## config.mk

```make
export PLATFORM = asap7
export DESIGN_NAME = r2b_converter
export DESIGN_NICKNAME = d
export VERILOG_FILES = /design/src/rtl/r2b_pkg.sv /design/src/rtl/r2b_converter_group_buffer.sv /design/src/rtl/r2b_converter.sv
export SDC_FILE = /design/constraint.sdc
export NUM_CORES = 2
export LEC_CHECK = 0
export BUFFER_PORTS_ARGS = -buffer_cell BUFx4_ASAP7_75t_R
export CAP_MARGIN = 30
export CELL_PAD_IN_SITES_DETAIL_PLACEMENT = 0
export CELL_PAD_IN_SITES_GLOBAL_PLACEMENT = 1
export CORE_MARGIN = 3
export CORE_UTILIZATION = 49
export CORNER = TC
export CTS_CLUSTER_DIAMETER = 50
export DETAILED_ROUTE_END_ITERATION = 7
export PLACE_DENSITY_LB_ADDON = 0.08
export SLEW_MARGIN = 20
export SYNTH_ARGS = -nofsm -noshare
export SYNTH_HDL_FRONTEND = slang
export SYNTH_SLANG_ARGS = --single-unit
```

## constraint.sdc

```tcl
# times in ps, capacitances in fF
create_clock -name clk -period 429 [get_ports clk]
set_input_delay 42.9 -clock clk [delete_from_list [all_inputs] [get_ports clk]]
set_output_delay 42.9 -clock clk [all_outputs]
set_load 1 [all_outputs]
```

## src/rtl/r2b_pkg.sv

```systemverilog
`default_nettype none
// ============================================================================
// Module      : r2b_pkg
// Description : Shared types and helpers for the row-to-block converter:
//               FSM encoding, geometry derivation and the block-order mapping
//               from output element index to group-buffer position.
// Revision    : 1.0 - initial release
// ============================================================================
package r2b_pkg;

  typedef enum logic [1:0] {
    IDLE = 2'd0,
    FILL = 2'd1,
    EMIT = 2'd2,
    DONE = 2'd3
  } state_e;

  typedef struct packed {
    logic [31:0] group_rows;
    logic [31:0] slice_words;
    logic [31:0] num_groups;
  } geom_t;

  typedef struct packed {
    logic [31:0] row;
    logic [31:0] col;
  } buf_pos_t;

  // Bit width needed to count n values; never narrower than one bit.
  function automatic int clog2_safe(input int n);
    int c;
    c = $clog2(n);
    return (c < 1) ? 1 : c;
  endfunction

  // Rows gathered per group, output words per group, and number of groups.
  function automatic geom_t derive_geom(input int row, input int col, input int bs,
                                        input int nch, input int ncv);
    geom_t g;
    g.group_rows  = 32'(ncv * bs);
    g.slice_words = 32'(col / (nch * bs));
    g.num_groups  = 32'(row / (ncv * bs));
    return g;
  endfunction

  // Element k of word j comes from buffer row nv*BS+r, column j*NCH*BS+nh*BS+e,
  // where k = nh*CHUNK*NCV + nv*CHUNK + r*BS + e.
  function automatic buf_pos_t map_index(input int k, input int j, input int bs,
                                         input int chunk, input int nch, input int ncv);
    buf_pos_t p;
    int nh, nv, r, e;
    nh    = k / (chunk * ncv);
    nv    = (k % (chunk * ncv)) / chunk;
    r     = (k % chunk) / bs;
    e     = k % bs;
    p.row = 32'(nv * bs + r);
    p.col = 32'(j * nch * bs + nh * bs + e);
    return p;
  endfunction

endpackage
`default_nettype wire

```

## src/rtl/r2b_converter_group_buffer.sv

```systemverilog
`default_nettype none
// ============================================================================
// Module      : r2b_converter_group_buffer
// Description : Holds one row group (GROUP_ROWS full matrix rows) and presents
//               the selected core-mode output word combinationally.
// Revision    : 1.0 - initial release
// ============================================================================
module r2b_converter_group_buffer
  import r2b_pkg::*;
#(
  parameter int WIDTH       = 16,
  parameter int COL         = 64,
  parameter int GROUP_ROWS  = 4,
  parameter int BLOCK_SIZE  = 2,
  parameter int CHUNK_SIZE  = 4,
  parameter int NUM_CORES_H = 2,
  parameter int NUM_CORES_V = 2,
  parameter int SLICE_WORDS = 16,
  parameter int SEL_W       = 5
) (
  input  logic                                      clk,
  input  logic                                      wr_en_i,
  input  logic [clog2_safe(GROUP_ROWS)-1:0]         wr_addr_i,
  input  logic [WIDTH*COL-1:0]                      wr_data_i,
  input  logic [SEL_W-1:0]                          word_sel_i,
  output logic [WIDTH*CHUNK_SIZE*NUM_CORES_H*NUM_CORES_V-1:0] word_o
);

  localparam int RW        = WIDTH * COL;
  localparam int AW        = clog2_safe(GROUP_ROWS);
  localparam int OUT_ELEMS = CHUNK_SIZE * NUM_CORES_H * NUM_CORES_V;
  localparam int NSEL      = 1 << SEL_W;

  logic [RW-1:0]            mem_q [GROUP_ROWS];
  logic [GROUP_ROWS*RW-1:0] flat;
  logic [WIDTH-1:0]         cand [OUT_ELEMS][NSEL];

  // Row storage: the accepted row lands in its slot; contents need no reset.
  always_ff @(posedge clk) begin
    for (int g = 0; g < GROUP_ROWS; g++) begin
      if (wr_en_i && (wr_addr_i == AW'(g))) begin
        mem_q[g] <= wr_data_i;
      end
    end
  end

  for (genvar g = 0; g < GROUP_ROWS; g++) begin : g_row
    assign flat[g*RW +: RW] = mem_q[g];
  end

  // Each output element picks from a fixed candidate per word index, so the
  // mapping becomes constant wiring plus one mux per element.
  for (genvar k = 0; k < OUT_ELEMS; k++) begin : g_elem
    for (genvar j = 0; j < NSEL; j++) begin : g_word
      if (j < SLICE_WORDS) begin : g_live
        localparam buf_pos_t POS = map_index(k, j, BLOCK_SIZE, CHUNK_SIZE,
                                             NUM_CORES_H, NUM_CORES_V);
        localparam int BIT = (int'(POS.row) * COL + int'(POS.col)) * WIDTH;
        assign cand[k][j] = flat[BIT +: WIDTH];
      end else begin : g_pad
        assign cand[k][j] = '0;
      end
    end
    assign word_o[k*WIDTH +: WIDTH] = cand[k][word_sel_i];
  end

endmodule
`default_nettype wire

```

## src/rtl/r2b_converter.sv

```systemverilog
`default_nettype none
// ============================================================================
// Module      : r2b_converter
// Description : Row-to-block converter. Collects one row group of a row-major
//               matrix, then streams it out in core-mode block order, one
//               word per handshake, to feed the systolic core array.
// Revision    : 1.0 - initial release
// ============================================================================
module r2b_converter
  import r2b_pkg::*;
#(
  parameter int WIDTH       = 16,
  parameter int FRAC_WIDTH  = 8,
  parameter int ROW         = 256,
  parameter int COL         = 64,
  parameter int BLOCK_SIZE  = 2,
  parameter int CHUNK_SIZE  = 4,
  parameter int NUM_CORES_H = 2,
  parameter int NUM_CORES_V = 2
) (
  input  logic                                                 clk,
  input  logic                                                 rst,
  input  logic                                                 en,
  input  logic                                                 in_valid,
  output logic                                                 in_ready,
  input  logic [WIDTH*COL-1:0]                                 in_data,
  output logic                                                 out_valid,
  input  logic                                                 out_ready,
  output logic [WIDTH*CHUNK_SIZE*NUM_CORES_H*NUM_CORES_V-1:0]  out_data,
  output logic                                                 out_slice_last,
  output logic                                                 out_last,
  output logic                                                 done
);

  localparam geom_t GEOM        = derive_geom(ROW, COL, BLOCK_SIZE, NUM_CORES_H, NUM_CORES_V);
  localparam int    GROUP_ROWS  = int'(GEOM.group_rows);
  localparam int    SLICE_WORDS = int'(GEOM.slice_words);
  localparam int    NUM_GROUPS  = int'(GEOM.num_groups);
  localparam int    OUT_W       = WIDTH * CHUNK_SIZE * NUM_CORES_H * NUM_CORES_V;
  localparam int    RC_W        = clog2_safe(GROUP_ROWS);
  // word_cnt must be able to reach SLICE_WORDS to mark the group exhausted.
  localparam int    WC_W        = clog2_safe(SLICE_WORDS + 1);
  localparam int    GC_W        = clog2_safe(NUM_GROUPS);

  localparam logic [RC_W-1:0] ROW_LAST  = RC_W'(GROUP_ROWS - 1);
  localparam logic [WC_W-1:0] WORD_END  = WC_W'(SLICE_WORDS);
  localparam logic [WC_W-1:0] WORD_LAST = WC_W'(SLICE_WORDS - 1);
  localparam logic [GC_W-1:0] GRP_LAST  = GC_W'(NUM_GROUPS - 1);

  // Reject geometries the block mapping cannot represent.
  if ((CHUNK_SIZE != BLOCK_SIZE * BLOCK_SIZE) ||
      (ROW % GROUP_ROWS != 0) ||
      (COL % (NUM_CORES_H * BLOCK_SIZE) != 0) ||
      (FRAC_WIDTH > WIDTH)) begin : g_param_check
    $error("r2b_converter: illegal parameter combination");
  end

  state_e            state_q, state_d;
  logic [RC_W-1:0]   row_cnt_q, row_cnt_d;
  logic [WC_W-1:0]   word_cnt_q, word_cnt_d;
  logic [GC_W-1:0]   grp_cnt_q, grp_cnt_d;
  logic              out_valid_q, out_valid_d;
  logic [OUT_W-1:0]  out_data_q, out_data_d;
  logic              slice_last_q, slice_last_d;
  logic              last_q, last_d;
  logic              wr_en;
  logic              xfer;
  logic [OUT_W-1:0]  buf_word;

  r2b_converter_group_buffer #(
    .WIDTH       (WIDTH),
    .COL         (COL),
    .GROUP_ROWS  (GROUP_ROWS),
    .BLOCK_SIZE  (BLOCK_SIZE),
    .CHUNK_SIZE  (CHUNK_SIZE),
    .NUM_CORES_H (NUM_CORES_H),
    .NUM_CORES_V (NUM_CORES_V),
    .SLICE_WORDS (SLICE_WORDS),
    .SEL_W       (WC_W)
  ) u_buf (
    .clk        (clk),
    .wr_en_i    (wr_en),
    .wr_addr_i  (row_cnt_q),
    .wr_data_i  (in_data),
    .word_sel_i (word_cnt_q),
    .word_o     (buf_word)
  );

  // State, counters and the output register; reset aborts any partial group.
  always_ff @(posedge clk) begin
    if (rst) begin
      state_q      <= IDLE;
      row_cnt_q    <= '0;
      word_cnt_q   <= '0;
      grp_cnt_q    <= '0;
      out_valid_q  <= 1'b0;
      out_data_q   <= '0;
      slice_last_q <= 1'b0;
      last_q       <= 1'b0;
    end else begin
      state_q      <= state_d;
      row_cnt_q    <= row_cnt_d;
      word_cnt_q   <= word_cnt_d;
      grp_cnt_q    <= grp_cnt_d;
      out_valid_q  <= out_valid_d;
      out_data_q   <= out_data_d;
      slice_last_q <= slice_last_d;
      last_q       <= last_d;
    end
  end

  // Next-state, row capture and output-word loading; en low freezes all.
  always_comb begin
    state_d      = state_q;
    row_cnt_d    = row_cnt_q;
    word_cnt_d   = word_cnt_q;
    grp_cnt_d    = grp_cnt_q;
    out_valid_d  = out_valid_q;
    out_data_d   = out_data_q;
    slice_last_d = slice_last_q;
    last_d       = last_q;
    in_ready     = 1'b0;
    wr_en        = 1'b0;
    xfer         = out_valid_q & out_ready & en;

    case (state_q)
      IDLE: begin
        if (en) state_d = FILL;
      end
      FILL: begin
        in_ready = en;
        if (en && in_valid) begin
          wr_en = 1'b1;
          if (row_cnt_q == ROW_LAST) begin
            row_cnt_d  = '0;
            word_cnt_d = '0;
            state_d    = EMIT;
          end else begin
            row_cnt_d = row_cnt_q + 1'b1;
          end
        end
      end
      EMIT: begin
        if (xfer) begin
          out_valid_d  = 1'b0;
          slice_last_d = 1'b0;
          last_d       = 1'b0;
        end
        // A new word may replace the current one on the same edge it leaves.
        if (en && (word_cnt_q < WORD_END) && (!out_valid_q || out_ready)) begin
          out_valid_d  = 1'b1;
          out_data_d   = buf_word;
          slice_last_d = (word_cnt_q == WORD_LAST);
          last_d       = (word_cnt_q == WORD_LAST) && (grp_cnt_q == GRP_LAST);
          word_cnt_d   = word_cnt_q + 1'b1;
        end
        if (xfer && slice_last_q) begin
          if (grp_cnt_q == GRP_LAST) begin
            state_d = DONE;
          end else begin
            grp_cnt_d = grp_cnt_q + 1'b1;
            state_d   = FILL;
          end
        end
      end
      DONE: begin
        state_d = DONE;
      end
      default: begin
        state_d = IDLE;
      end
    endcase
  end

  assign out_valid      = out_valid_q;
  assign out_data       = out_data_q;
  assign out_slice_last = slice_last_q;
  assign out_last       = last_q;
  assign done           = (state_q == DONE);

endmodule
`default_nettype wire

```

After elaboration in Yosys (flattened, before gate mapping)
Memories as Yosys holds them, arrays and structs flattened.
Index checks and enable logic that the tools add are counted.
{"block": "totals", "reg_bits": 274, "latchBits": 0, "mem_bits_rw": 4096, "rom_bits": 0, "in_bits": 1029, "elab_cells": 138, "n_memories": 1}
{"name": "u_buf.mem_q", "depth": 4, "word_bits": 1024, "read_ports": 4, "rd_ports_with_merged_regs": 0, "write_ports": 1, "line_no": "r2b_converter_group_buffer.sv:34", "text": "logic [RW-1:0] mem_q [GROUP_ROWS];"}
{"block": "classes", "addsub": 3, "mul": 0, "n_div": 0, "magnitude_cmp": 2, "n_eq_ne": 13, "n_shift": 0, "n_mux": 83, "bitwise": 4, "reduce_logical": 24}
{"op": "1024-bit two-way mux", "n": 3}
{"op": "1024-bit OR reduction", "n": 3}
{"op": "16-bit binary-select mux with 5-bit select", "n": 16}
{"op": "16-bit two-way mux", "n": 32}
{"op": "1-bit two-way mux", "n": 18}
{"op": "2-bit two-way mux", "n": 9}
{"op": "5-bit two-way mux", "n": 3}
{"op": "2-bit inequality test (second input constant)", "n": 5}
{"op": "5-bit case mux with 2 select lines", "n": 1}
{"op": "1-bit logical AND", "n": 9}
{"op": "2-bit == test (second input constant)", "n": 4}
{"op": "2-bit case mux with 4 select lines", "n": 1}
{"op": "4-bit AND reduction", "n": 2}
{"op": "6-bit by 1-bit adder with 6-bit output (second input constant)", "n": 1}
{"op": "6-bit == test (second input constant)", "n": 1}
{"op": "6-bit greater-or-equal comparator (second input constant)", "n": 1}
{"op": "5-bit NOT with 6-bit output", "n": 1}
{"op": "2-bit AND reduction", "n": 3}
{"op": "5-bit by 1-bit adder with 5-bit output (second input constant)", "n": 1}
{"op": "5-bit by 4-bit == test with 1-bit output (second input constant)", "n": 1}
{"op": "5-bit less-than comparator (second input constant)", "n": 1}
{"op": "2-bit by 1-bit == test with 1-bit output (second input constant)", "n": 2}
{"op": "2-bit zero test", "n": 2}
{"op": "2-bit nonzero test", "n": 2}
{"op": "6 further kinds", "n": 7}

Longest topological paths before layout
{"block": "depth", "word_depth": 10, "mapped_depth": 10}

Cells and area by module
A second synthesis with hierarchy kept.
{"block": "unflattened", "hier_cells": 20548, "area_unflattened_um2": 2733.313}
{"mod": "r2b_converter_group_buffer", "instances": 1, "cells_each": 19327, "area_per_inst_um2": 2569.186, "seq_area_each_um2": 1194.394}
{"mod": "r2b_converter", "instances": 1, "cells_each": 1221, "area_per_inst_um2": 164.127, "seq_area_each_um2": 79.898}

Least setup slack after synthesis
No wires, ideal clock.
{"block": "synth_timing", "kind": "register to register", "from": "reg state_q[0]", "to": "mem u_buf.mem_q[0][1003] (netlist name)", "setup_time_ps": 19.9, "arrival_ps": 296.0, "required_ps": 409.1, "slack_ps": 113.2, "stages_incl_launch_ff": 9, "path_buffers": 4, "cell_sequence": "DFFHQNx1 -> INVx1 -> AND4x1 -> AND3x1 -> BUFx2 -> BUFx3 -> BUFx3 -> BUFx3 -> AO21x1"}
{"block": "synth_between", "elab_chain_len": 9}
{"element": "start: declaration", "line_no": "r2b_converter.sv:58", "text": "state_e state_q, state_d;"}
{"element": "start signal: assignment", "line_no": "r2b_converter.sv:101", "text": "state_q <= state_d;"}
{"element": "2-bit by 1-bit == test with 1-bit output *", "line_no": "r2b_converter.sv:126", "text": "case (state_q)"}
{"element": "1-bit two-way mux *", "line_no": "r2b_converter.sv:126"}
{"element": "1-bit logical AND", "line_no": "r2b_converter_group_buffer.sv:41", "text": "if (wr_en_i && (wr_addr_i == AW'(g))) begin"}
{"element": "1-bit two-way mux", "line_no": "r2b_converter_group_buffer.sv:41"}
{"element": "1-bit two-way mux (implied by the code)", "line_no": "r2b_converter_group_buffer.sv:42", "text": "mem_q[g] <= wr_data_i;"}
{"element": "1024-bit OR reduction (no line)"}
{"element": "2-bit two-way mux (no line) / 1-bit two-way mux (equally long branches) (3 in series)"}
{"element": "end: declaration", "line_no": "r2b_converter_group_buffer.sv:34"}
Mark *: on every way between the ends. The rest lies on a longest branch, timed or not.

Final worst setup path
{"block": "layout_timing", "from": "reg word_cnt_q[0]", "to": "reg out_data_q[179] (netlist: out_data[179])"}
{"block": "layout_between", "elab_chain_len": 4}
{"element": "start: declaration", "line_no": "r2b_converter.sv:60", "text": "logic [WC_W-1:0] word_cnt_q, word_cnt_d;"}
{"element": "start signal: assignment", "line_no": "r2b_converter.sv:103", "text": "word_cnt_q <= word_cnt_d;"}
{"element": "5-bit NOT with 6-bit output (implied by the code) / 5-bit less-than comparator (equally long branches)", "line_no": "r2b_converter_group_buffer.sv:64, r2b_converter.sv:150"}
{"element": "16-bit binary-select mux with 5-bit select / 1-bit logical AND (equally long branches)", "line_no": "r2b_converter_group_buffer.sv:64, r2b_converter.sv:150"}
{"element": "16-bit two-way mux (implied by the code) / 1-bit logical AND (equally long branches)", "line_no": "r2b_converter_group_buffer.sv:64, r2b_converter.sv:150"}
{"element": "16-bit two-way mux (implied by the code) / 2-bit AND reduction (equally long branches)"}
{"element": "end signal: assignment", "line_no": "r2b_converter.sv:106", "text": "out_data_q <= out_data_d;"}
{"element": "end: declaration", "line_no": "r2b_converter.sv:63", "text": "logic [OUT_W-1:0] out_data_q, out_data_d;"}
Several ways; a longest one is shown, not always the timed one. The select of a mux whose other input is x is not followed.
A chain may end at the register's enable or synchronous reset.

==> run_results.csv <==
group,metric,value,unit
placement,io_buffer_count,1289,
route,firstDrtPassIters,6,
global_route,grt_max_degree,116,
clock_network,cts_tree,"built",
power_and_ir_drop,total_power,34.2,mW
clock_network,worstSkewPairLatency,146,ps
synth,synth_warnings,1,
floorplan,initial_utilization,0.492,
sta,fin_ws,-33.5,ps
power_and_ir_drop,clkPwrFrac,0.324,
sta,slew_headroom,0.212,
synth,synth_compound_area_frac,0.268,
route,wirelength,94300,um
worst_setup_path,path_buf_inv,4,
power_and_ir_drop,vdd_ir_drop_max,0.00597,V
route,vias,225000,
clock_network,htree_levels,4,
worst_setup_path,cp.arrival,585,ps
sta,fin_crit_sh,1.08,
worst_setup_path,start_kind,"flip-flop",
worst_setup_path,worstSetupPathType,"reg2reg",
worst_setup_path,max_stage_delay,79,ps
sta,tightest_slew,252,ps
worst_setup_path,end_kind,"flip-flop",
clock_network,cts-buffers-inserted,237,
placement,hpwl,66400,um
synth,yosys-top-cells-count,"5204 x AO21x1, 4370 x DFFHQNx1, 3882 x NOR2x1",
global_route,use_m3,0.351,
synth,synth_area,0.00278,sq mm
synth,synth_fa_ha_area_frac,0,
synth,ys_seq_elements,4370,
sta,fmax,2.16,GHz
hold_path,min_path_type,"in2reg",
worst_setup_path,cp_max_fo,101,
synth,synth_flop_cell,"DFFHQNx1",
placement,gp_congestion,0.617,
clock_network,root_buffer,"BUFx16f",
route,drc,0,
route,drt_iter0_markers,5995,
worst_setup_path,cp_slowest_cell,"DFFHQNx3",
sta,report.final.slew_viol_count,0,
global_route,gr-usage-m4,0.0618,
floorplan,pin_count,1290,
global_route,grt_overflow,0,
synth,synth_simple_gate_area_frac,0.198,
sta,hold_viol,0,
sta,fin_crit,462,ps
sta,rsz0062_at_grt,"yes",
clock_network,clkSinkCount,4370,
floorplan,die_w,81.3,um
global_route,grt_busiest_layer,"M3",
outcome,status,"finished, violations left",
synth,synth-xor-area-share,0.000288,
power_and_ir_drop,power_density,9760,mW/mm^2
worst_setup_path,crit_chain,"BUFx12f > BUFx3 > BUFx6f > BUFx10 > AND2x2 > AOI21x1 > AO21x1 > AO21x1 > OA31x2",
clock_network,cts_max_path_buffers,4,
power_and_ir_drop,power_leakage,3290,nW
synth,yosysTopAreaCellShare,0.458,
synth,ys_seq_area_frac,0.458,
sta,finClkSkew,15.4,ps
synth,synthArstFlopShare,0,
power_and_ir_drop,swShare,0.241,
synth,synth_top_area_cell,"DFFHQNx1",
worst_setup_path,cp_common_cell,"AO21x1",
placement,placed_cell_area,0.00288,sq mm
worst_setup_path,critical_path.top_delay_family,"buffers and inverters",
global_route,gr-usage-m2,0.311,
route,ant_nets,0,
synth,synthTopCellsByArea,"DFFHQNx1 46%, AO21x1 16%, NOR2x1 12%",
floorplan,num_rows,278,
worst_setup_path,crit_required,551,ps
synth,synthesis.instances,21200,
layout,final_cell_area,0.00351,sq mm
power_and_ir_drop,p_int,26.0,mW
synth,synth_fp_nets,22300,
synth,synth_most_common_cell,"AO21x1",
power_and_ir_drop,p_sw,8.26,mW
sta,setup_violations,39,
layout,antenna_cells,0,
global_route,grt_pass1_vias,185000,
layout,drive_above_1_share,0.416,
power_and_ir_drop,p_seq_frac,0.474,
floorplan,fp.dieH,81.3,um
global_route,track_usage,0.160,
route,post_drt_wl_per_cell,3.18,um
job,drv_cap,0,
global_route,grt_pass1_wl,127000,um
floorplan,dieArea,0.00661,sq mm
outcome,failed_checks,"negative setup slack",
layout,syn2layout_area_growth,26.1,%
power_and_ir_drop,combinationalPowerShare,0.202,
synth,synthDistinctLibCells,32,
floorplan,core,0.00565,sq mm
layout,utilization,0.621,
synth,avgSynthCellArea,0.131,sq um
clock_network,clk_pin_slew,19,ps
layout,final_nets,29500,
synth,synth_comb_area_leader,"compound AO/OA/AOI/OAI gates",
route,viasPerCell,7.60,
layout by cell type (no fill, tap or decap), types with 4 or more instances in the layout:
cell type,instances
BUFx12f,5
BUFx4f,42
AO32x1,350
AOI221x1,175
OR4x1,5
AOI21x1,154
NAND2x1,1125
NOR2x1,3880
AO21x1,5204
BUFx3,348
AND2x2,1238
BUFx2,6786
INVx3,47
INVx5,8
BUFx4,1289
BUFx16f,17
OA211x2,1106
BUFx24,255
OA31x2,81
OA33x2,175
AO221x1,81
BUFx10,94
INVx1,1384
OR3x1,9
AND3x1,10
OR5x1,4
OA21x2,98
BUFx6f,297
DFFHQNx1,4367
final timing paths:
check / startpoint / end / slack (ps) / cells past startpoint
worst max-delay path: word_cnt_q[0] / out_data[179] / -33 / 9
worst min-delay path: in_data[1014] / u_buf.mem_q[2][1014] / 10 / 6
worst max register to register: word_cnt_q[0] / out_data[179] / -33 / 9
worst min register to register: word_cnt_q[4] / word_cnt_q[4] / 62 / 1
registers in the layout, indices dropped and copies added (netlist names):
| signal | count |
|---|---|
| u_buf.mem_q | 4096 |
| out_data | 256 |
| state_q | 2 |
| out_slice_last | 1 |
| row_cnt_q | 2 |
| grp_cnt_q | 6 |
| word_cnt_q | 5 |
| out_valid | 1 |
| out_last | 1 |
per-stage QoR:
step | setup WS, ps | TNS (ps) | std cells | hold slack [ps]
6_report | -33.5 | -418 | 29600 | 10.0
5_1_grt | -4.16 | -7.54 | 29600 | -0.501
4_1_cts | 6.03 | 0 | 27500 | -100
3_5_place_dp | 5.43 | 0 | 22400 | 52.7
3_3_place_gp | 6.51 | 0 | 22400 | 52.6
2_1_floorplan | 113 | 0 | 21200 | 50.9
repair_timing:
action	CTS	global route
resized for setup	2	15
gates cloned	0	0
pin swaps	0	32
setup buffers	0	8
endpoints found under the setup margin	2	88
hold buffers	4578	2178
hold endpoints to repair	4213	1740
metal layers:
layer | wire length, um | part of all wire | vias up
M1 | - | - | 85600
M2 | 30000 | 0.32 | 124000
M3 | 49400 | 0.52 | 13600
M4 | 10900 | 0.12 | 1757
M5 | 3930 | 0.042 | 38
M6 | 72 | 0.00076 | 2
M7 | 0 | 0 | -
power by group through the flow:
stage | clock (mW) | sequential (mW) | combinational (mW)
floorplan | 0 | 16.5 | 4.54
global placement | 0 | 16.6 | 5.34
detailed placement | 0 | 16.6 | 5.37
CTS | 11.1 | 16.2 | 6.34
global route | 11.4 | 16.3 | 7.20
finish | 11.1 | 16.2 | 6.92
worst min-delay path, stage by stage:
cell,delay (ps)
BUFx2,16
BUFx2,19
BUFx2,18
BUFx4,24
BUFx2,22
AO21x1,22
logic make-up after synthesis:
kind of cell,after synthesis
buffers and inverters,3145
and+or+nand+nor,6282
AOI/OAI and AO/OA,7427
xor gates and xnor gates,5
DFF,4370
final cells by class:
type,instances,area [sq um]
clock buffers,375,128
flip-flops and latches,4370,1270
clock inverters,57,5.23
fillers,30000,2140
well taps,976,28.5
inverters,1391,61.1
repair buffers,8759,715
multi-input cells,13700,1300
(Power assumes the default switching activity.)
